The PDK used here is ASAP7 with modified .lib files: the timing, capacitance and power values were changed, while the .lef, .gds and wire RC files are unchanged. All results below are for the modified .lib, and differ from what the original PDK gives.

[src/rtl/knn_bram_scan_ctrl.sv]
// knn_bram_scan_ctrl
// Scan sequencer and access arbiter for the KNN training-vector block RAM.
// The RAM is single-port and read-first, with a 1-cycle registered read.
// Its output register updates only while ram_r is high.
// A start request streams words SCAN_START..SCAN_END to the distance stage
// over a valid/ready handshake. Outside a scan, host writes are granted
// one word per cycle.
// Optional build macro: KNN_SCAN_ABORT_EN. It adds the abort input and the
// aborted pulse output, which cut a running scan short.
//
// state | meaning
// IDLE  | no scan; host writes granted, start sampled
// SCAN  | issuing reads SCAN_START..SCAN_END, streaming results
// DRAIN | last address issued, waiting for the last vector to be accepted
module knn_bram_scan_ctrl #(
   parameter int RAM_WIDTH     = 256,
   parameter int RAM_ADDR_BITS = 9,
   parameter int SCAN_START    = 0,
   parameter int SCAN_END      = 299
) (
   input  logic                     clk,
   input  logic                     rst,
   input  logic                     start,
   output logic                     busy,
   output logic                     done,
   input  logic                     host_wr_req,
   input  logic [RAM_ADDR_BITS-1:0] host_wr_addr,
   input  logic [RAM_WIDTH-1:0]     host_wr_data,
   output logic                     host_wr_ack,
   output logic                     ram_r,
   output logic                     ram_w,
   output logic [RAM_ADDR_BITS-1:0] ram_addr,
   output logic [RAM_WIDTH-1:0]     ram_din,
   input  logic [RAM_WIDTH-1:0]     ram_dout,
   output logic                     vec_valid,
   input  logic                     vec_ready,
   output logic [RAM_WIDTH-1:0]     vec_data,
   output logic [RAM_ADDR_BITS-1:0] vec_idx,
   output logic                     vec_last
`ifdef KNN_SCAN_ABORT_EN
   ,
   input  logic                     abort,
   output logic                     aborted
`endif
);

   localparam logic [1:0] IDLE  = 2'd0;
   localparam logic [1:0] SCAN  = 2'd1;
   localparam logic [1:0] DRAIN = 2'd2;

   localparam logic [RAM_ADDR_BITS-1:0] START_A = RAM_ADDR_BITS'(SCAN_START);
   localparam logic [RAM_ADDR_BITS-1:0] END_A   = RAM_ADDR_BITS'(SCAN_END);

   logic [1:0]               state;
   logic [RAM_ADDR_BITS-1:0] addr_cnt;
   logic                     issue;
   logic                     wr_grant;
   logic                     abort_hit;

`ifdef KNN_SCAN_ABORT_EN
   assign abort_hit = abort && (state != IDLE);
`else
   assign abort_hit = 1'b0;
`endif

   // An abort suppresses the issue in its own cycle, so no RAM read is started.
   // The write grant is held low during reset so the RAM sees no enable.
   assign issue    = (state == SCAN) && (!vec_valid || vec_ready) && !abort_hit;
   assign wr_grant = !rst && (state == IDLE) && !start && host_wr_req;

   assign busy        = (state == SCAN) || (state == DRAIN);
   assign host_wr_ack = wr_grant;
   assign ram_r       = wr_grant || issue;
   assign ram_w       = wr_grant;
   assign ram_addr    = (state == IDLE) ? host_wr_addr : addr_cnt;
   assign ram_din     = host_wr_data;
   assign vec_data    = ram_dout;

   // Sequencer state, address counter and the registered stream sideband.
   always_ff @(posedge clk or posedge rst) begin
      if (rst) begin
         state     <= IDLE;
         addr_cnt  <= START_A;
         vec_valid <= 1'b0;
         vec_idx   <= '0;
         vec_last  <= 1'b0;
         done      <= 1'b0;
      end else begin
         done <= 1'b0;
         if (abort_hit) begin
            state     <= IDLE;
            addr_cnt  <= START_A;
            vec_valid <= 1'b0;
            vec_last  <= 1'b0;
         end else begin
            case (state)
               IDLE: begin
                  if (start) begin
                     state    <= SCAN;
                     addr_cnt <= START_A;
                  end
               end
               SCAN: begin
                  if (issue) begin
                     vec_valid <= 1'b1;
                     vec_idx   <= addr_cnt;
                     vec_last  <= (addr_cnt == END_A);
                     // Hold at the end address rather than wrap past it.
                     if (addr_cnt == END_A) state <= DRAIN;
                     else addr_cnt <= addr_cnt + 1'b1;
                  end else if (vec_valid && vec_ready) begin
                     vec_valid <= 1'b0;
                  end
               end
               DRAIN: begin
                  if (vec_valid && vec_ready && vec_last) begin
                     vec_valid <= 1'b0;
                     vec_last  <= 1'b0;
                     done      <= 1'b1;
                     state     <= IDLE;
                  end
               end
               default: state <= IDLE;
            endcase
         end
      end
   end

`ifdef KNN_SCAN_ABORT_EN
   // One-cycle pulse marking a scan that was cut short.
   always_ff @(posedge clk or posedge rst) begin
      if (rst) aborted <= 1'b0;
      else aborted <= abort_hit;
   end
`endif

endmodule

[config.mk]
export PLATFORM = asap7
export DESIGN_NAME = knn_bram_scan_ctrl
export DESIGN_NICKNAME = d
export VERILOG_FILES = /design/src/rtl/knn_bram_scan_ctrl.sv
export SDC_FILE = /design/constraint.sdc
export NUM_CORES = 1
export LEC_CHECK = 0
export BC_NLDM_LIB_FILES = /design/modified/asap7sc7p5t_AO_RVT_FF_nldm_211120.lib /design/modified/asap7sc7p5t_INVBUF_RVT_FF_nldm_220122.lib /design/modified/asap7sc7p5t_OA_RVT_FF_nldm_211120.lib /design/modified/asap7sc7p5t_SIMPLE_RVT_FF_nldm_211120.lib /design/modified/asap7sc7p5t_SEQ_RVT_FF_nldm_220123.lib
export BUFFER_PORTS_ARGS = -buffer_cell BUFx2_ASAP7_75t_R
export CAP_MARGIN = 20
export CELL_PAD_IN_SITES_DETAIL_PLACEMENT = 0
export CELL_PAD_IN_SITES_GLOBAL_PLACEMENT = 2
export CORE_AREA = 1 1 35.6 35.8
export CORNER = BC
export CTS_CLUSTER_SIZE = 24
export DETAILED_ROUTE_END_ITERATION = 8
export DIE_AREA = 0 0 36.6 36.8
export MAX_ROUTING_LAYER = M5
export PLACE_DENSITY_LB_ADDON = 0.1
export SYNTH_ARGS = -nofsm -noshare
export SYNTH_HDL_FRONTEND = slang
export SYNTH_SLANG_ARGS = --single-unit
export TNS_END_PERCENT = 20
[constraint.sdc]
# times in ps, capacitances in fF
create_clock -name clk -period 290 [get_ports clk]
set_clock_uncertainty 15 [all_clocks]
set_input_delay 29 -clock clk [delete_from_list [all_inputs] [get_ports clk]]
set_output_delay 29 -clock clk [all_outputs]
set_load 10 [all_outputs]
[asap7_excerpts/config.mk]
# Some lines of asap7/config.mk
# The design's config.mk overrides what is set with ?=.
export DONT_USE_CELLS          = *x1p*_ASAP7* *xp*_ASAP7*
export DONT_USE_CELLS          += SDF* ICG*
export IO_PLACER_H             ?= M4
export IO_PLACER_V             ?= M5
export PLACE_DENSITY ?= 0.60
export MIN_ROUTING_LAYER       ?= M2
export MIN_CLK_ROUTING_LAYER   ?= M4
export MAX_ROUTING_LAYER       ?= M7
[asap7_excerpts/tech.lef]
# Some lines of asap7/lef/asap7_tech_1x_201209.lef
LAYER M1
  TYPE ROUTING ;
  DIRECTION VERTICAL ;
  PITCH 0.036 ;
  WIDTH 0.018 ;
END M1
LAYER M2
  TYPE ROUTING ;
  DIRECTION HORIZONTAL ;
  WIDTH 0.018 ;
  PITCH 0.045 0.036 ;
END M2
LAYER M3
  TYPE ROUTING ;
  DIRECTION VERTICAL ;
  PITCH 0.036 ;
  WIDTH 0.018 ;
END M3
LAYER M4
  TYPE ROUTING ;
  DIRECTION HORIZONTAL ;
  PITCH 0.048 ;
  WIDTH 0.024 ;
END M4
LAYER M5
  TYPE ROUTING ;
  DIRECTION VERTICAL ;
  PITCH 0.048 ;
  WIDTH 0.024 ;
END M5
LAYER M6
  TYPE ROUTING ;
  DIRECTION HORIZONTAL ;
  PITCH 0.064 ;
  WIDTH 0.032 ;
END M6
LAYER M7
  TYPE ROUTING ;
  DIRECTION VERTICAL ;
  PITCH 0.064 ;
  WIDTH 0.032 ;
  TYPE ROUTING ;
  DIRECTION VERTICAL ;
END M7
# Some lines of asap7/lef/asap7sc7p5t_28_R_1x_220121a.lef
SITE asap7sc7p5t
  CLASS CORE ;
  SIZE 0.054 BY 0.270 ;
END asap7sc7p5t
[asap7_excerpts/setRC.tcl]
# Some lines of asap7/setRC.tcl
# Resistance in kohm and capacitance in fF, per um of wire. Final timing uses extracted values instead.
set_layer_rc -layer M2 -resistance 4.62311E-02 -capacitance 1.84542E-01
set_layer_rc -layer M3 -resistance 3.63251E-02 -capacitance 1.53955E-01
set_layer_rc -layer M4 -resistance 2.03083E-02 -capacitance 1.89434E-01
set_layer_rc -layer M5 -resistance 1.93005E-02 -capacitance 1.71593E-01
set_layer_rc -layer M6 -resistance 1.18619E-02 -capacitance 1.76146E-01
set_layer_rc -layer M7 -resistance 1.25311E-02 -capacitance 1.47030E-01
set_wire_rc -signal -resistance 3.23151E-02 -capacitance 1.73323E-01
set_wire_rc -clock -resistance 5.13971E-02 -capacitance 1.44549E-01
[asap7_excerpts/modified/cells.lib]
/* modified .lib: these are not the original PDK's values */
/* An excerpt, not the whole library; the values are the modified ones that the flow read. It holds,
   for a selection of cell families, the type with the most instances after synthesis of run 1. Some
   cells of the worst setup path after synthesis of run 1 are included. Delay tables are given for
   some arcs of that path, cut to the rows and columns near its slews and loads. Where several
   tables fit an arc's edges, the slowest sets its delay; tables that set no delay on this path are
   left out. The other tables are samples, cut to their first index points. Units and nominal
   conditions, the same in each file, are given once. Other cells, attributes and tables are
   omitted. */
/* /design/modified/asap7sc7p5t_AO_RVT_FF_nldm_211120.lib (modified) */
library (asap7sc7p5t_AO_RVT_FF_nldm_211120) {
  delay_model : table_lookup;
  capacitive_load_unit (1,ff);
  leakage_power_unit : "1pW";
  time_unit : "1ps";
  voltage_unit : "1V";
  nom_voltage : 0.77;
  lu_table_template (delay_template_7x7_x1) {
    variable_1 : input_net_transition;
    variable_2 : total_output_net_capacitance;
  }
  power_lut_template (power_template_7x7_x1) {
    variable_1 : input_transition_time;
    variable_2 : total_output_net_capacitance;
  }
  cell (AO21x1_ASAP7_75t_R) {
    area : 0.08748;
    leakage_power () {
      value : 168.951;
    }
    pin (Y) {
      direction : output;
      function : "(A1 * A2) + (B)";
      timing () {
        related_pin : "A1";
        timing_sense : positive_unate;
        timing_type : combinational;
        cell_rise (delay_template_7x7_x1) {
          index_1 ("5, 10, 20");
          index_2 ("0.72, 1.44");
          values ( \
            "12.5516, 14.8671", \
            "13.4453, 15.7646", \
            "14.925, 17.2868" \
          );
        }
      }
      internal_power () {
        related_pin : "B";
        when : "(!A1 * !A2)";
        rise_power (power_template_7x7_x1) {
          index_1 ("5, 10");
          index_2 ("0.72, 1.44, 2.88");
          values ( \
            "0.10837, 0.113468, 0.117889", \
            "0.103166, 0.107361, 0.111938" \
          );
        }
      }
    }
    pin (A1) {
      direction : input;
      capacitance : 0.644808;
    }
    pin (A2) {
      direction : input;
      capacitance : 0.65954;
    }
    pin (B) {
      direction : input;
      capacitance : 0.659842;
    }
  }
}
/* /design/modified/asap7sc7p5t_INVBUF_RVT_FF_nldm_220122.lib (modified) */
library (asap7sc7p5t_INVBUF_RVT_FF_nldm_211120) {
  lu_table_template (delay_template_7x7_x1) {
    variable_1 : input_net_transition;
    variable_2 : total_output_net_capacitance;
  }
  power_lut_template (power_template_7x7_x1) {
    variable_1 : input_transition_time;
    variable_2 : total_output_net_capacitance;
  }
  cell (BUFx2_ASAP7_75t_R) {
    area : 0.0729;
    leakage_power () {
      value : 134.817;
    }
    pin (Y) {
      direction : output;
      function : "A";
      timing () {
        related_pin : "A";
        timing_sense : positive_unate;
        timing_type : combinational;
        cell_fall (delay_template_7x7_x1) {
          index_1 ("10, 20");
          index_2 ("2.88, 5.76, 11.52, 23.04");
          values ( \
            "22.7635, 27.7613, 36.922, 54.7071", \
            "26.9008, 31.9022, 41.0071, 58.7825" \
          );
        }
      }
      internal_power () {
        related_pin : "A";
        rise_power (power_template_7x7_x1) {
          index_1 ("5, 10, 20");
          index_2 ("1.44, 2.88");
          values ( \
            "0.340214, 0.355739", \
            "0.33003, 0.343549", \
            "0.321384, 0.330829" \
          );
        }
      }
    }
    pin (A) {
      direction : input;
      capacitance : 0.767466;
    }
  }
  cell (INVx1_ASAP7_75t_R) {
    area : 0.04374;
    leakage_power () {
      value : 77.9527;
    }
    pin (Y) {
      direction : output;
      function : "!A";
      timing () {
        related_pin : "A";
        timing_sense : negative_unate;
        timing_type : combinational;
        cell_rise (delay_template_7x7_x1) {
          index_1 ("5, 10, 20");
          index_2 ("0.72, 1.44, 2.88");
          values ( \
            "4.94214, 6.82132, 10.5011", \
            "6.34855, 8.42151, 12.0847", \
            "8.33889, 11.0924, 15.4313" \
          );
        }
      }
    }
    pin (A) {
      direction : input;
      capacitance : 0.74525;
    }
  }
}
/* /design/modified/asap7sc7p5t_OA_RVT_FF_nldm_211120.lib (modified) */
library (asap7sc7p5t_OA_RVT_FF_nldm_211120) {
  lu_table_template (delay_template_7x7_x1) {
    variable_1 : input_net_transition;
    variable_2 : total_output_net_capacitance;
  }
  cell (OA211x2_ASAP7_75t_R) {
    area : 0.11664;
    pin (Y) {
      direction : output;
      function : "(A1 * B * C) + (A2 * B * C)";
      timing () {
        related_pin : "B";
        timing_sense : positive_unate;
        timing_type : combinational;
        when : "(A1 * A2 * C)";
        cell_fall (delay_template_7x7_x1) {
          index_1 ("10, 20");
          index_2 ("1.44, 2.88");
          values ( \
            "31.4992, 34.8349", \
            "35.1274, 38.4678" \
          );
        }
      }
    }
    pin (A1) {
      direction : input;
      capacitance : 0.768456;
    }
    pin (A2) {
      direction : input;
      capacitance : 0.809995;
    }
    pin (B) {
      direction : input;
      capacitance : 0.620564;
    }
    pin (C) {
      direction : input;
      capacitance : 0.635111;
    }
  }
  cell (OA21x2_ASAP7_75t_R) {
    area : 0.10206;
    leakage_power () {
      value : 298.35;
    }
    pin (Y) {
      direction : output;
      function : "(A1 * B) + (A2 * B)";
    }
    pin (A1) {
      direction : input;
      capacitance : 0.878067;
    }
    pin (A2) {
      direction : input;
      capacitance : 0.920856;
    }
    pin (B) {
      direction : input;
      capacitance : 0.903576;
    }
  }
  cell (OAI22x1_ASAP7_75t_R) {
    area : 0.1458;
    pin (Y) {
      direction : output;
      function : "(!A1 * !A2) + (!B1 * !B2)";
      timing () {
        related_pin : "A2";
        timing_sense : negative_unate;
        timing_type : combinational;
        when : "(!A1 * B1 * !B2)";
        cell_rise (delay_template_7x7_x1) {
          index_1 ("10, 20, 40");
          index_2 ("0.72, 1.44, 2.88");
          values ( \
            "10.2896, 12.5758, 17.0346", \
            "12.8762, 15.818, 20.6662", \
            "16.5335, 20.3492, 26.6232" \
          );
        }
      }
    }
    pin (A1) {
      direction : input;
      capacitance : 1.70065;
    }
    pin (A2) {
      direction : input;
      capacitance : 1.89597;
    }
    pin (B1) {
      direction : input;
      capacitance : 1.56823;
    }
    pin (B2) {
      direction : input;
      capacitance : 1.77395;
    }
  }
}
/* /design/modified/asap7sc7p5t_SIMPLE_RVT_FF_nldm_211120.lib (modified) */
library (asap7sc7p5t_SIMPLE_RVT_FF_nldm_250407) {
  lu_table_template (delay_template_7x7) {
    variable_1 : input_net_transition;
    variable_2 : total_output_net_capacitance;
  }
  cell (AND3x1_ASAP7_75t_R) {
    area : 0.08748;
    cell_leakage_power : 165.075;
    leakage_power () {
      value : 165.075;
    }
    pin (Y) {
      direction : output;
      function : "(A * B * C)";
      timing () {
        related_pin : "A";
        timing_sense : positive_unate;
        timing_type : combinational;
        cell_rise (delay_template_7x7) {
          index_1 ("5, 10, 20");
          index_2 ("0.72, 1.44, 2.88");
          values ( \
            "16.6758, 19.386, 24.0139", \
            "18.0052, 20.7004, 25.3211", \
            "20.6405, 23.3498, 27.985" \
          );
        }
      }
    }
    pin (A) {
      direction : input;
      capacitance : 0.725187;
    }
    pin (B) {
      direction : input;
      capacitance : 0.679816;
    }
    pin (C) {
      direction : input;
      capacitance : 0.716413;
    }
  }
  cell (NAND2x1_ASAP7_75t_R) {
    area : 0.08748;
    cell_leakage_power : 153.348;
    leakage_power () {
      value : 153.348;
    }
    pin (Y) {
      direction : output;
      function : "(!A) + (!B)";
      timing () {
        related_pin : "A";
        timing_sense : negative_unate;
        timing_type : combinational;
        cell_rise (delay_template_7x7) {
          index_1 ("5, 10, 20");
          index_2 ("0.72, 1.44");
          values ( \
            "9.61613, 12.0989", \
            "11.6485, 14.1462", \
            "15.2449, 18.2167" \
          );
        }
      }
    }
    pin (A) {
      direction : input;
      capacitance : 1.30557;
    }
    pin (B) {
      direction : input;
      capacitance : 1.30747;
    }
  }
  cell (NOR2x1_ASAP7_75t_R) {
    area : 0.08748;
    cell_leakage_power : 74.3141;
    leakage_power () {
      value : 74.3141;
    }
    pin (Y) {
      direction : output;
      function : "(!A * !B)";
      timing () {
        related_pin : "A";
        timing_sense : negative_unate;
        timing_type : combinational;
        cell_rise (delay_template_7x7) {
          index_1 ("5, 10, 20");
          index_2 ("0.72, 1.44, 2.88");
          values ( \
            "6.17799, 7.89804, 11.2622", \
            "7.28769, 9.06264, 12.4437", \
            "8.71734, 10.8336, 14.5904" \
          );
        }
      }
    }
    pin (A) {
      direction : input;
      capacitance : 1.07855;
    }
    pin (B) {
      direction : input;
      capacitance : 1.09315;
    }
  }
  cell (OR3x1_ASAP7_75t_R) {
    area : 0.08748;
    cell_leakage_power : 96.1048;
    leakage_power () {
      value : 96.1048;
    }
    pin (Y) {
      direction : output;
      function : "(A) + (B) + (C)";
      timing () {
        related_pin : "B";
        timing_sense : positive_unate;
        timing_type : combinational;
        cell_fall (delay_template_7x7) {
          index_1 ("20, 40, 80");
          index_2 ("0.72, 1.44, 2.88");
          values ( \
            "28.7677, 32.039, 37.4947", \
            "33.264, 36.6429, 42.2772", \
            "40.2522, 43.7965, 49.5507" \
          );
        }
      }
    }
    pin (A) {
      direction : input;
      capacitance : 0.699454;
    }
    pin (B) {
      direction : input;
      capacitance : 0.65611;
    }
    pin (C) {
      direction : input;
      capacitance : 0.691507;
    }
  }
  cell (TIEHIx1_ASAP7_75t_R) {
    area : 0.04374;
    cell_leakage_power : 1.31457;
    leakage_power () {
      value : 1.31457;
    }
    pin (H) {
      direction : output;
      function : "1";
    }
  }
  cell (XOR2x2_ASAP7_75t_R) {
    area : 0.16038;
    cell_leakage_power : 198.727;
    leakage_power () {
      value : 198.727;
    }
    pin (Y) {
      direction : output;
      function : "(A * !B) + (!A * B)";
      timing () {
        related_pin : "A";
        timing_sense : non_unate;
        timing_type : combinational;
        cell_rise (delay_template_7x7) {
          index_1 ("5, 10, 20");
          index_2 ("1.44, 2.88");
          values ( \
            "23.7056, 26.3587", \
            "25.2114, 27.8687", \
            "27.8302, 30.4898" \
          );
        }
      }
    }
    pin (A) {
      direction : input;
      capacitance : 1.21491;
    }
    pin (B) {
      direction : input;
      capacitance : 1.31972;
    }
  }
}
/* /design/modified/asap7sc7p5t_SEQ_RVT_FF_nldm_220123.lib (modified) */
library (asap7sc7p5t_SEQ_RVT_FF_nldm_220123) {
  lu_table_template (delay_template_7x7) {
    variable_1 : input_net_transition;
    variable_2 : total_output_net_capacitance;
  }
  power_lut_template (passive_power_template_7x1) {
    variable_1 : input_transition_time;
  }
  cell (DFFASRHQNx1_ASAP7_75t_R) {
    area : 0.37908;
    leakage_power () {
      value : 270.753;
    }
    pin (QN) {
      direction : output;
      function : "IQN";
      timing () {
        related_pin : "CLK";
        timing_sense : non_unate;
        timing_type : rising_edge;
        cell_fall (delay_template_7x7) {
          index_1 ("5, 10");
          index_2 ("2.88, 5.76, 11.52");
          values ( \
            "71.5376, 86.2765, 110.046", \
            "73.8906, 88.6251, 112.394" \
          );
        }
      }
    }
    pin (CLK) {
      direction : input;
      capacitance : 0.613845;
      internal_power () {
        when : "(!D * !RESETN * !SETN * !QN)";
        rise_power (passive_power_template_7x1) {
          index_1 ("5, 10");
          values ( \
            "0.32112, 0.316474" \
          );
        }
      }
    }
    pin (D) {
      direction : input;
      capacitance : 0.760583;
    }
    pin (RESETN) {
      direction : input;
      capacitance : 0.979549;
    }
    pin (SETN) {
      direction : input;
      capacitance : 1.42064;
    }
    ff (IQN,IQNN) {
      clear : "!SETN";
      clocked_on : "CLK";
      next_state : "!D";
      preset : "!RESETN";
    }
  }
}
Results with the modified .lib:
# Word level (Yosys, flattened, before mapping)
# Index checks and enable logic that the tools add are counted.
[op_classes] add_sub_neg=1 multipliers=0 div_mod_pow=0 magnitude_cmp=0 eq_ne=9 n_shift=0 n_mux=18 bitwise=0 n_reduce_logical=20
[op_table] op="2-to-1 mux 9 bit" n=4
[op_table] op="one-hot mux 9 bit (2 select lines)" n=1
[op_table] op="adder 9 x 1 -> 9 bit (second input constant)" n=1
[op_table] op="== test 9 bit (second input constant)" n=1
[op_table] op="2-to-1 mux 2 bit" n=4
[op_table] op="AND reduction 4 bit" n=2
[op_table] op="logical AND 1 bit" n=6
[op_table] op="2-to-1 mux 1 bit" n=6
[op_table] op="inequality test 2 bit (second input constant)" n=3
[op_table] op="one-hot mux 2 bit (3 select lines)" n=1
[op_table] op="AND reduction 3 bit" n=2
[op_table] op="inequality test 2 x 1 -> 1 bit (second input constant)" n=2
[op_table] op="one-hot mux 1 bit (2 select lines)" n=2
[op_table] op="nonzero test 2 bit" n=2
[op_table] op="logical NOT 1 bit" n=3
[op_table] op="logical OR 1 bit" n=3
[op_table] op="inequality test 3 x 2 -> 1 bit (second input constant)" n=1
[op_table] op="== test 2 x 1 -> 1 bit (second input constant)" n=1
[op_table] op="== test 2 bit (second input constant)" n=1
[op_table] op="logical NOT 2 bit" n=1
[op_table] op="AND reduction 2 bit" n=1
[word_totals] regBits=23 latch_bits=0 mem_bits_rw=0 romBits=0 wordCells=54 memories=0

# Longest topological paths before layout
# Gate-level depths: netlist of run 1.
[depth] word_depth=5 depth_mapped=6

# Least setup slack after synthesis of run 1
# No wires, ideal clock.
[synth_path] kind="register to register" from="reg vec_valid" to="reg addr_cnt[5]" setup_ps=25.4 arrival_time_ps=232.1 path_slack_ps=17.6 stages_incl_launch_ff=6 period_less_slack_ps=272.4 path_cell_list="DFFASRHQNx1 OR3x1 OA211x2 BUFx2 OA211x2 OAI22x1"
[synth_via] elab_chain_len=5
[synth_lines] item="start: declaration" line_no="35" rtl="output logic vec_valid,"
[synth_lines] item="start signal: assignment" line_no="84" rtl="vec_valid <= 1'b0;"
[synth_lines] item="start signal: assignment" line_no="93" rtl="vec_valid <= 1'b0;"
[synth_lines] item="start signal: assignment" line_no="105" rtl="vec_valid <= 1'b1;"
[synth_lines] item="logical NOT 1 bit" line_no="68" rtl="assign issue = (state == SCAN) && (!vec_valid || vec_ready) && !abort_hit;"
[synth_lines] item="logical OR 1 bit" line_no="68"
[synth_lines] item="logical AND 1 bit" line_no="68"
[synth_lines] item="inequality test 2 bit (no source line)"
[synth_lines] item="AND reduction 4 bit (no source line)"
[synth_lines] item="end signal: assignment" line_no="110" rtl="else addr_cnt <= addr_cnt + 1'b1;"
[synth_lines] item="end: declaration" line_no="55" rtl="logic [RAM_ADDR_BITS-1:0] addr_cnt;"
# No other way between the ends.
# A chain may end at the register's enable or synchronous reset.

# Worst setup path in the final report of run 1
[layout_path] from="reg state[0]" to="out ram_w"
[layout_via] elab_chain_len=4
[layout_lines] item="start: declaration" line_no="54" rtl="logic [1:0] state;"
[layout_lines] item="start signal: assignment" line_no="82" rtl="state <= IDLE;"
[layout_lines] item="start signal: assignment" line_no="91" rtl="state <= IDLE;"
[layout_lines] item="start signal: assignment" line_no="99" rtl="state <= SCAN;"
[layout_lines] item="logical NOT 2 bit" line_no="69" rtl="assign wr_grant = !rst && (state == IDLE) && !start && host_wr_req;"
[layout_lines] item="logical AND 1 bit (3 in a row)" line_no="69"
[layout_lines] item="end: declaration" line_no="31" rtl="output logic ram_w,"
# No other way between the ends.

# The excerpt's cells in the synthesized netlist of run 1
[synth_cells_by_type] cell="BUFx2" n=518 area_um2=37.762
[synth_cells_by_type] cell="DFFASRHQNx1" n=23 area_um2=8.719
[synth_cells_by_type] cell="INVx1" n=23 area_um2=1.006
[synth_cells_by_type] cell="AO21x1" n=14 area_um2=1.225
[synth_cells_by_type] cell="NAND2x1" n=13 area_um2=1.137
[synth_cells_by_type] cell="AND3x1" n=11 area_um2=0.962
[synth_cells_by_type] cell="OA21x2" n=10 area_um2=1.021
[synth_cells_by_type] cell="OR3x1" n=9 area_um2=0.787
[synth_cells_by_type] cell="NOR2x1" n=8 area_um2=0.700
[synth_cells_by_type] cell="OA211x2" n=4 area_um2=0.467
[synth_cells_by_type] cell="OAI22x1" n=2 area_um2=0.292
[synth_cells_by_type] cell="XOR2x2" n=1 area_um2=0.160
[synth_cells_by_type] cell="TIEHIx1" n=1 area_um2=0.044
[synth_cells_by_type] cell="types not in the excerpt (19)" n=35 area_um2=4.053
[synth_cells_by_type] cell="all cells" n=672 area_um2=58.335

# Cell delays on the worst setup path before layout of run 1
# No wires, ideal clock.
[synth_path_start] kind="register to register" launch_clock_arrival_ps=0.0
[synth_arcs] cell="DFFASRHQNx1" pins="CLK to QN" edges="rise to fall" input_transition_ps=0.0 fanout=4 load_fF=4.22 cell_delay_ps=76.0
[synth_arcs] cell="OR3x1" pins="B to Y" edges="fall to fall" input_transition_ps=50.8 fanout=2 load_fF=1.31 cell_delay_ps=38.0
[synth_arcs] cell="OA211x2" pins="B to Y" edges="fall to fall" input_transition_ps=15.9 fanout=1 load_fF=0.77 cell_delay_ps=32.1
[synth_arcs] cell="BUFx2" pins="A to Y" edges="fall to fall" input_transition_ps=11.1 fanout=7 load_fF=6.96 cell_delay_ps=30.1
[synth_arcs] cell="OA211x2" pins="C to Y" edges="fall to fall" input_transition_ps=26.6 fanout=2 load_fF=2.99 cell_delay_ps=43.4
[synth_arcs] cell="OAI22x1" pins="A2 to Y" edges="fall to rise" input_transition_ps=17.7 fanout=1 load_fF=0.76 cell_delay_ps=12.4
[synth_capture] arrival_time_ps=232.1 required_time_ps=249.6 path_slack_ps=17.6

Results with the modified .lib:
==> flow_metrics.py, run 1 <==
metrics = {
    "critical_path": {
        "slowest_delay_ps": 77,
        "start_kind": "flip-flop",
        "crit_path_top_delay_cell": "DFFASRHQNx1",
        "critPathMaxFanout": 3,
        "worstSetupPathType": "flip-flop to output pin",
        "crit_chain": "BUFx3 > BUFx6f > AND2x4 > AND4x1 > BUFx3 > BUFx6f",
        "end_kind": "output pin",
        "worstPathArrival_ps": 279,
        "critPathRequiredTime_ps": 246,
    },
    "routing": {
        "vias": 2992,
        "firstDrtPassIters": 3,
        "via_per_inst": 5.30,
        "drt_wl_total_microns": 2730,
        "final_antenna_net_count": 0,
        "wl_per_cell_microns": 4.83,
        "drcViolationCount": 0,
        "drt_iter0_drc": 30,
    },
    "clock_tree": {
        "cts_tree": "built",
        "htree_levels": 1,
        "cts-root-buf": "BUFx8",
        "cts_buffers": 3,
        "clk_pin_slew_ps": 21,
        "clk_path_buf_depth": 2,
        "cts.sinks": 23,
        "clock_latency_ps": 55,
    },
    "cells_and_area": {
        "regArea_sq_um": 8.72,
        "antennaDiodeCount": 0,
        "layout-drive-gt1-share_pct": 42.6,
        "final_cell_mix": "BUFx2, INVx1, DFFASRHQNx1, TIEHIx1, BUFx3",
        "nNetsFinal": 771,
        "syn2layout_area_growth_pct": -34.3,
        "finalNonFillerCells": 565,
        "layout_commonest_cell": "BUFx2",
        "multiInputGateArea_sq_um": 10.7,
        "fill_cells": 4132,
        "fin_util_pct": 3.21,
    },
    "sta": {
        "report.final.slew_viol_count": 0,
        "fmax_mhz": 3100,
        "hold_viol_final": 4,
        "fin_crit_ps": 323,
        "worst_slew_pin_slew_ps": 93.1,
        "finalCritPeriodShare_pct": 111,
        "setup_tns_ps": -315,
        "grt_setup_unrepaired": "true",
        "timing.slew.headroom_pct": 70.9,
        "timing.hold.ws_ps": -0.226,
        "setup_viol": 21,
        "setup_slack_ps": -32.9,
    },
    "pwr": {
        "internal_power_mw": 0.441,
        "switching_share_pct": 43.7,
        "pwr-share-comb_pct": 58.4,
        "p_switching_mw": 0.343,
        "vdd_ir_drop_max_uv": 2390,
        "seqPwrFrac_pct": 21.2,
        "power.leakage_nw": 34.4,
        "power.share.clock_pct": 20.3,
        "power-per-cell-area_nw_per_um2": 20500,
    },
    "synthesis": {
        "synthFlopType": "DFFASRHQNx1",
        "yosys_warnings": 1,
        "synthDistinctLibCells": 32,
        "synthCells": 672,
        "synth_seq_cells": 23,
        "syn_area_sq_um": 58.3,
        "avgSynthCellArea_sq_um": 0.0868,
        "yosysSeqAreaShare_pct": 14.9,
        "async_flop_share_pct": 100,
    },
    "grt": {
        "grt_pass1_wl_microns": 3200,
        "grt-ovfl-total": 0,
        "grt.total_usage_pct": 3.00,
        "grt_start_max_net_pins": 24,
        "grt_pass1_vias": 2833,
    },
    "worst_hold_path": {
        "min-delay-path-class": "input pin to async pin",
    },
    "run": {
        "cap_violations": 0,
    },
    "floorplanning": {
        "row_count": 128,
        "fp.dieH_microns": 36.8,
        "fp.dieW_microns": 36.6,
        "coreArea_sq_um": 1190,
        "start_util_pct": 4.88,
        "io_pins": 1063,
        "fp.dieArea_sq_um": 1350,
    },
    "placed_design": {
        "port_buffers": 38,
        "place_congestion": 0.524,
        "dp.cells": 551,
        "place_ws_ps": -6.71,
        "hpwl_microns": 2350,
    },
    "status": {
        "violations": "negative hold slack, negative setup slack",
        "outcome": "complete, but fails checks",
    },
}
[routing by layer]
metal  up-vias  track usage (%)  wire [microns]
M1         686                -               -
M5           0             2.68             574
M3         320             3.19             859
M2        1092             2.50             551
M6           0                -               0
M4         894             3.60             743
M7           -                -               0
[cells in the mapped netlist, types with 2 or more instances]
cell type,instances,share of area (%)
BUFx2,518,65
DFFASRHQNx1,23,15
INVx1,23,1.7
AO21x1,14,2.1
NAND2x1,13,1.9
AND3x1,11,1.6
OA21x2,10,1.7
OR3x1,9,1.3
NOR2x1,8,1.2
OR4x1,5,0.87
AND4x1,4,0.70
OA211x2,4,0.80
OAI21x1,4,0.80
OR2x2,4,0.60
AND2x2,2,0.30
AOI21x1,2,0.40
BUFx3,2,0.30
OAI22x1,2,0.50
[state kept, by name (all words and copies together), names as in the netlist]
register	flops
state	2
addr_cnt	9
done	1
vec_valid	1
vec_last	1
vec_idx	9
[path summary, 6_finish.rpt]
check                                             from                      to  slack, ps  cells past startpoint
min in group clk                             vec_ready          done$_DFF_PP0_          9                      3
max in group asynchronous                          rst    state[0]$_DFFE_PP0P_        230                      3
worst min-delay path                               rst  vec_idx[3]$_DFFE_PP0P_       -0.2                      3
worst max-delay path              state[0]$_DFFE_PP0P_                   ram_w        -33                      6
worst max register to register    state[0]$_DFFE_PP0P_  vec_idx[8]$_DFFE_PP0P_         -7                      7
worst min register to register  vec_idx[0]$_DFFE_PP0P_  vec_idx[0]$_DFFE_PP0P_         47                      1
[timing repair]
action                                  in CTS  in global routing
pin swaps                                    3                  4
hold buffers                                 3                  0
endpoints found under the hold margin        2                  0
endpoints found under the setup margin      23                 29
resized for setup                           51                  2
setup buffers                                6                  1
[worst max-delay path: cells and delay by family (launching register included)]
family	cells	cell delay, ps
buffers and inverters	4	100
DFF	1	77
and+or+nand+nor	2	42
[layout make-up]
cell class              instances  area share [%]
repair buffers                 68            17.6
well taps                     321            24.4
clock buffers                   4            1.98
tie cells                      23            2.62
flip-flops and latches         23            22.7
inverters                      24            2.81
multi-input cells             102            27.8
[metrics by stage]
stage	hold slack (ps)	total power, mW	cell area, sq um
global route	12.0	0.828	38.3
finish	-0.226	0.784	38.3
global placement	43.2	0.607	35.2
floorplan	22.1	1.17	59.3
CTS	3.64	0.813	38.2
detailed placement	43.2	0.601	35.2
[power groups by stage]
stage | clock [mW] | sequential, mW | combinational [mW]
2_1_floorplan | 0 | 0.177 | 0.989
3_3_place_gp | 0 | 0.171 | 0.435
3_5_place_dp | 0 | 0.170 | 0.431
4_1_cts | 0.165 | 0.167 | 0.481
5_1_grt | 0.169 | 0.169 | 0.490
6_report | 0.160 | 0.166 | 0.458
[logic make-up after synthesis]
logic type,count (synthesis),synth area share [%]
and+or+nand+nor,61,9.75
buffers and inverters,546,67.3
AOI/OAI and AO/OA,40,7.67
DFF,23,14.9
other,1,0.0750
xor gates and xnor gates,1,0.275
(Power assumes the default switching activity.)
==> inputs of run 2 (changes only) <==
--- a/config.mk
+++ b/config.mk
@@ -10,7 +10,7 @@
 export CAP_MARGIN = 20
 export CELL_PAD_IN_SITES_DETAIL_PLACEMENT = 0
 export CELL_PAD_IN_SITES_GLOBAL_PLACEMENT = 2
-export CORE_AREA = 1 1 35.6 35.8
+export CORE_AREA = 1.5 1.5 35.1 35.3
 export CORNER = BC
 export CTS_CLUSTER_SIZE = 24
 export DETAILED_ROUTE_END_ITERATION = 8
==> constraint.sdc (replaced) <==
# times in ps, capacitances in fF
create_clock -name clk -period 340 [get_ports clk]
set_clock_uncertainty 15 [all_clocks]
set_input_delay 34 -clock clk [delete_from_list [all_inputs] [get_ports clk]]
set_output_delay 34 -clock clk [all_outputs]
set_load 10 [all_outputs]
Results with the modified .lib:
==> flow_metrics.py, run 2 (synthesis gave the netlist of run 1 again) <==
metrics = {
    "status": {
        "outcome": "finished clean",
    },
    "clock_tree": {
        "clk_pin_slew_ps": 22,
        "cts.sinks": 23,
        "cts-root-buf": "BUFx8",
        "htree_levels": 1,
        "clk_path_buf_depth": 2,
        "cts_buffers": 3,
        "cts_tree": "built",
        "clock_latency_ps": 55,
    },
    "pwr": {
        "p_switching_mw": 0.287,
        "power.leakage_nw": 28.6,
        "power.share.clock_pct": 22.1,
        "switching_share_pct": 46.3,
        "power-per-cell-area_nw_per_um2": 17500,
        "internal_power_mw": 0.333,
        "pwr-share-comb_pct": 54.0,
        "seqPwrFrac_pct": 23.9,
        "vdd_ir_drop_max_uv": 3830,
    },
    "floorplanning": {
        "coreArea_sq_um": 1120,
        "row_count": 124,
        "fp.dieArea_sq_um": 1350,
        "start_util_pct": 5.19,
        "fp.dieW_microns": 36.6,
        "fp.dieH_microns": 36.8,
        "io_pins": 1063,
    },
    "critical_path": {
        "r2r-start": "state[1]$_DFFE_PP0P_",
        "cpMostUsedCell": "BUFx3",
        "crit_chain": "BUFx3 > AND2x2 > AND4x1 > OR2x2 > BUFx3",
        "regToRegSetupSlack_ps": 31,
        "end_kind": "output pin",
        "crit_path_top_delay_cell": "DFFASRHQNx1",
        "critPathRequiredTime_ps": 291,
        "worstPathArrival_ps": 276,
        "slowest_delay_ps": 83,
        "critPathMaxFanout": 4,
        "start_kind": "flip-flop",
        "worstSetupPathType": "flip-flop to output pin",
        "path_buf_inv": 2,
        "path_delay_family": "flip-flops",
        "startpoint": "state[1]$_DFFE_PP0P_",
    },
    "routing": {
        "m3_length_microns": 820,
        "drcViolationCount": 0,
        "final_antenna_net_count": 0,
        "via_per_inst": 5.51,
        "wl_per_cell_microns": 5.17,
        "drt_wl_total_microns": 2810,
        "top_layer": "M5",
        "m4_length_microns": 724,
        "wirelength_m2_microns": 626,
        "drt_iter0_drc": 17,
        "vias": 2991,
        "firstDrtPassIters": 2,
    },
    "placed_design": {
        "port_buffers": 38,
        "place_ws_ps": 37.8,
        "dp.cells": 532,
        "hpwl_microns": 2390,
        "place_congestion": 0.508,
    },
    "cells_and_area": {
        "fin_util_pct": 3.15,
        "reg_top3": "addr_cnt x9, vec_idx x9, state x2",
        "final_cell_mix": "BUFx2, INVx1, DFFASRHQNx1, TIEHIx1, BUFx3",
        "multiInputGateArea_sq_um": 10.3,
        "syn2layout_area_growth_pct": -39.2,
        "regArea_sq_um": 8.72,
        "fill_cells": 3891,
        "antennaDiodeCount": 0,
        "layout_commonest_cell": "BUFx2",
        "nNetsFinal": 759,
        "finalNonFillerCells": 543,
        "layout-drive-gt1-share_pct": 37.1,
    },
    "grt": {
        "grt_pass1_vias": 2802,
        "grt_start_max_net_pins": 24,
        "grt-ovfl-total": 0,
        "grt_pass1_wl_microns": 3280,
        "grt.total_usage_pct": 3.07,
    },
    "sta": {
        "timing.hold.ws_ps": 9.81,
        "report.final.slew_viol_count": 0,
        "hold_viol_final": 0,
        "setup_tns_ps": 0,
        "setup_slack_ps": 15.1,
        "fmax_mhz": 3080,
        "grt_setup_unrepaired": "false",
        "fin_crit_ps": 325,
        "setup_viol": 0,
        "finalCritPeriodShare_pct": 95.6,
        "worst_slew_pin_slew_ps": 93.4,
        "timing.slew.headroom_pct": 70.8,
    },
    "run": {
        "cap_violations": 0,
    },
    "worst_hold_path": {
        "min-delay-path-class": "input pin to async pin",
    },
}
## run 2: changes by cell type in the layout (fill, tap and decap cells not counted), moves of 3 or more
| cell | previous run | this run |
|---|---|---|
| AO21x1 | 11 | 14 |
| AO21x2 | 3 | 0 |
| BUFx2 | 28 | 35 |
| BUFx6f | 18 | 2 |
## run 2: power by group through the flow
stage               Clock [mW]  Combinational, mW  Sequential [mW]
finish                   0.137              0.334            0.148
detailed placement           0              0.343            0.153
global placement             0              0.346            0.153
floorplan                    0              0.843            0.151
global route             0.145              0.358            0.151
CTS                      0.143              0.350            0.150
## run 2: worst paths after layout
kind | endpoint | cells after the start
worst max-delay path | ram_r | 5
worst min-delay path | vec_idx[0]$_DFFE_PP0P_ | 3
worst max register to register | addr_cnt[5]$_DFFE_PP0P_ | 6
worst min register to register | vec_idx[0]$_DFFE_PP0P_ | 1
max in group asynchronous | vec_idx[5]$_DFFE_PP0P_ | 3
min in group clk | done$_DFF_PP0_ | 3
## run 2: worst min-delay path, stage by stage
cell and delay [ps]:
BUFx2 14, INVx1 16, BUFx3 54
## run 2: per-stage QoR
stage / cell area [sq um] / total power [mW]
6_report: 35.4 / 0.620
5_1_grt: 35.4 / 0.653
4_1_cts: 35.4 / 0.643
3_5_place_dp: 34.0 / 0.496
3_3_place_gp: 34.0 / 0.499
2_1_floorplan: 59.3 / 0.995
## run 2: final cells by class
class                   instances  share of cell area, %
inverters                      24                   3.00
well taps                     311                   25.6
flip-flops and latches         23                   24.6
multi-input cells             102                   29.1
clock buffers                   4                   2.14
tie cells                      23                   2.84
repair buffers                 56                   12.7
## run 2: repair_timing
action                                  4_1_cts  5_1_grt
hold endpoints to repair                      2        0
setup buffers                                 4        0
resized for setup                             6        0
hold buffers                                  3        0
endpoints found under the setup margin       10        0
## run 2: routing by layer
| layer | vias to the layer above | track usage (%) |
|---|---|---|
| M1 | 662 | - |
| M2 | 1085 | 2.77 |
| M3 | 301 | 3.05 |
| M4 | 943 | 3.50 |
| M5 | 0 | 2.97 |
| M6 | 0 | - |
| M7 | - | - |
==> inputs of run 3 (changes only) <==
--- a/config.mk
+++ b/config.mk
@@ -16,7 +16,7 @@
 export DETAILED_ROUTE_END_ITERATION = 8
 export DIE_AREA = 0 0 36.6 36.8
 export MAX_ROUTING_LAYER = M5
-export PLACE_DENSITY_LB_ADDON = 0.1
+export PLACE_DENSITY = 0.58
 export SYNTH_ARGS = -nofsm -noshare
 export SYNTH_HDL_FRONTEND = slang
 export SYNTH_SLANG_ARGS = --single-unit
Results with the modified .lib:
==> flow_metrics.py, run 3 (synthesis gave the netlist of run 1 again) <==
metrics = {
    "status": {
        "outcome": "finished clean",
    },
    "clock_tree": {
        "htree_levels": 1,
        "cts_tree": "built",
        "clk_path_buf_depth": 2,
        "cts-root-buf": "BUFx8",
        "cts_buffers": 3,
        "clk_pin_slew_ps": 20,
        "clock_latency_ps": 52,
        "cts.sinks": 23,
    },
    "sta": {
        "finalCritPeriodShare_pct": 96.0,
        "fmax_mhz": 3060,
        "report.final.slew_viol_count": 0,
        "worst_slew_pin_slew_ps": 82.8,
        "timing.slew.headroom_pct": 74.1,
        "grt_setup_unrepaired": "false",
        "setup_slack_ps": 13.6,
        "timing.hold.ws_ps": 8.21,
        "setup_viol": 0,
        "fin_crit_ps": 326,
        "setup_tns_ps": 0,
        "hold_viol_final": 0,
    },
    "routing": {
        "m4_length_microns": 3410,
        "wirelength_m2_microns": 580,
        "final_antenna_net_count": 0,
        "via_per_inst": 5.94,
        "wl_per_cell_microns": 14.1,
        "drt_wl_total_microns": 7620,
        "drcViolationCount": 0,
        "vias": 3200,
        "m3_length_microns": 564,
        "firstDrtPassIters": 4,
        "drt_iter0_drc": 54,
    },
    "pwr": {
        "power-per-cell-area_nw_per_um2": 17400,
        "power.leakage_nw": 27.2,
        "vdd_ir_drop_max_uv": 2740,
        "power.total_mw": 0.607,
    },
    "cells_and_area": {
        "fin_util_pct": 3.10,
        "syn2layout_area_growth_pct": -40.2,
        "layout_commonest_cell": "BUFx2",
        "final_cell_mix": "BUFx2, INVx1, DFFASRHQNx1, TIEHIx1, AO21x1",
        "finalNonFillerCells": 539,
        "reg_top3": "addr_cnt x9, vec_idx x9, state x2",
        "layout-drive-gt1-share_pct": 36.0,
        "nNetsFinal": 755,
        "design_area_sq_um": 34.9,
        "antennaDiodeCount": 0,
        "multiInputGateArea_sq_um": 10.3,
        "fill_cells": 3814,
        "regArea_sq_um": 8.72,
    },
    "placed_design": {
        "port_buffers": 38,
        "place_ws_ps": 47.8,
        "dpl_cell_area_sq_um": 33.8,
        "hpwl_microns": 7320,
        "dp.cells": 531,
        "place_congestion": 0.604,
    },
    "floorplanning": {
        "fp.dieH_microns": 36.8,
        "row_count": 124,
        "fp.dieW_microns": 36.6,
        "coreArea_sq_um": 1120,
        "start_util_pct": 5.19,
        "fp.dieArea_sq_um": 1350,
        "io_pins": 1063,
    },
    "grt": {
        "grt_pass1_vias": 2704,
        "grt_pass1_wl_microns": 8170,
        "grt.total_usage_pct": 8.36,
        "grt_start_max_net_pins": 24,
        "grt-ovfl-total": 0,
    },
    "critical_path": {
        "worstPathArrival_ps": 277,
        "critPathMaxFanout": 8,
        "reg2reg_to": "addr_cnt[8]$_DFFE_PP0P_",
        "end_kind": "output pin",
        "r2r-start": "state[1]$_DFFE_PP0P_",
        "start_kind": "flip-flop",
        "reg2reg_depth": 5,
        "regToRegSetupSlack_ps": 56,
        "critPathRequiredTime_ps": 291,
        "worstSetupPathType": "flip-flop to output pin",
    },
    "worst_hold_path": {
        "min-delay-path-class": "input pin to async pin",
    },
    "run": {
        "cap_violations": 0,
    },
}
-- run 3: changes by cell type in the layout (fill, tap and decap cells not counted), sizes merged --
cell / previous run / this run
BUF: 60 / 56
-- run 3: cell type report --
class                      count  share of cell area, %
timing repair buffer          52                   11.4
clock buffer                   4                   2.17
multi-input combinational    102                   29.6
tap                          311                   26.0
inverter                      24                   3.05
tie                           23                   2.88
sequential                    23                   25.0
-- run 3: metal layers --
layer / GRT usage [%] / share of wire [%] / vias to the layer above
M2: 2.60 / 7.6 / 1059
M4: 16.4 / 45 / 997
M6: - / 0 / 0
M3: 2.00 / 7.4 / 490
M7: - / 0 / -
M5: 15.2 / 40 / 0
M1: - / - / 654
-- run 3: critical path, cell delays in order (launching register included) --
cell         delay (ps)
DFFASRHQNx1          72
BUFx3                35
NAND2x1              25
BUFx3                33
AO21x1               21
BUFx2                37
-- run 3: worst max-delay path by stage --
stage | start | end | slack (ps) | cells after the start
6_report | state[0]$_DFFE_PP0P_ | ram_addr[4] | 14 | 5
5_1_grt | state[0]$_DFFE_PP0P_ | ram_addr[4] | 0.3 | 5
4_1_cts | state[0]$_DFFE_PP0P_ | ram_addr[8] | 3 | 5
3_5_place_dp | state[0]$_DFFE_PP0P_ | addr_cnt[8]$_DFFE_PP0P_ | 48 | 6
3_3_place_gp | state[0]$_DFFE_PP0P_ | addr_cnt[8]$_DFFE_PP0P_ | 49 | 6
2_1_floorplan | vec_valid$_DFFE_PP0P_ | addr_cnt[5]$_DFFE_PP0P_ | 68 | 5
-- run 3: what timing repair did --
action                                  in CTS  in global routing
endpoints found under the hold margin       25                  0
endpoints found under the setup margin       7                  1
setup buffers                                1                  0
hold buffers                                 3                  0
resized for setup                            0                  1
-- run 3: power by group --
group / internal, mW / leakage [nW] / switching (mW)
logic: 0.117 / 22.2 / 0.213
registers: 0.120 / 3.89 / 0.0260
clock network: 0.0903 / 1.06 / 0.0407
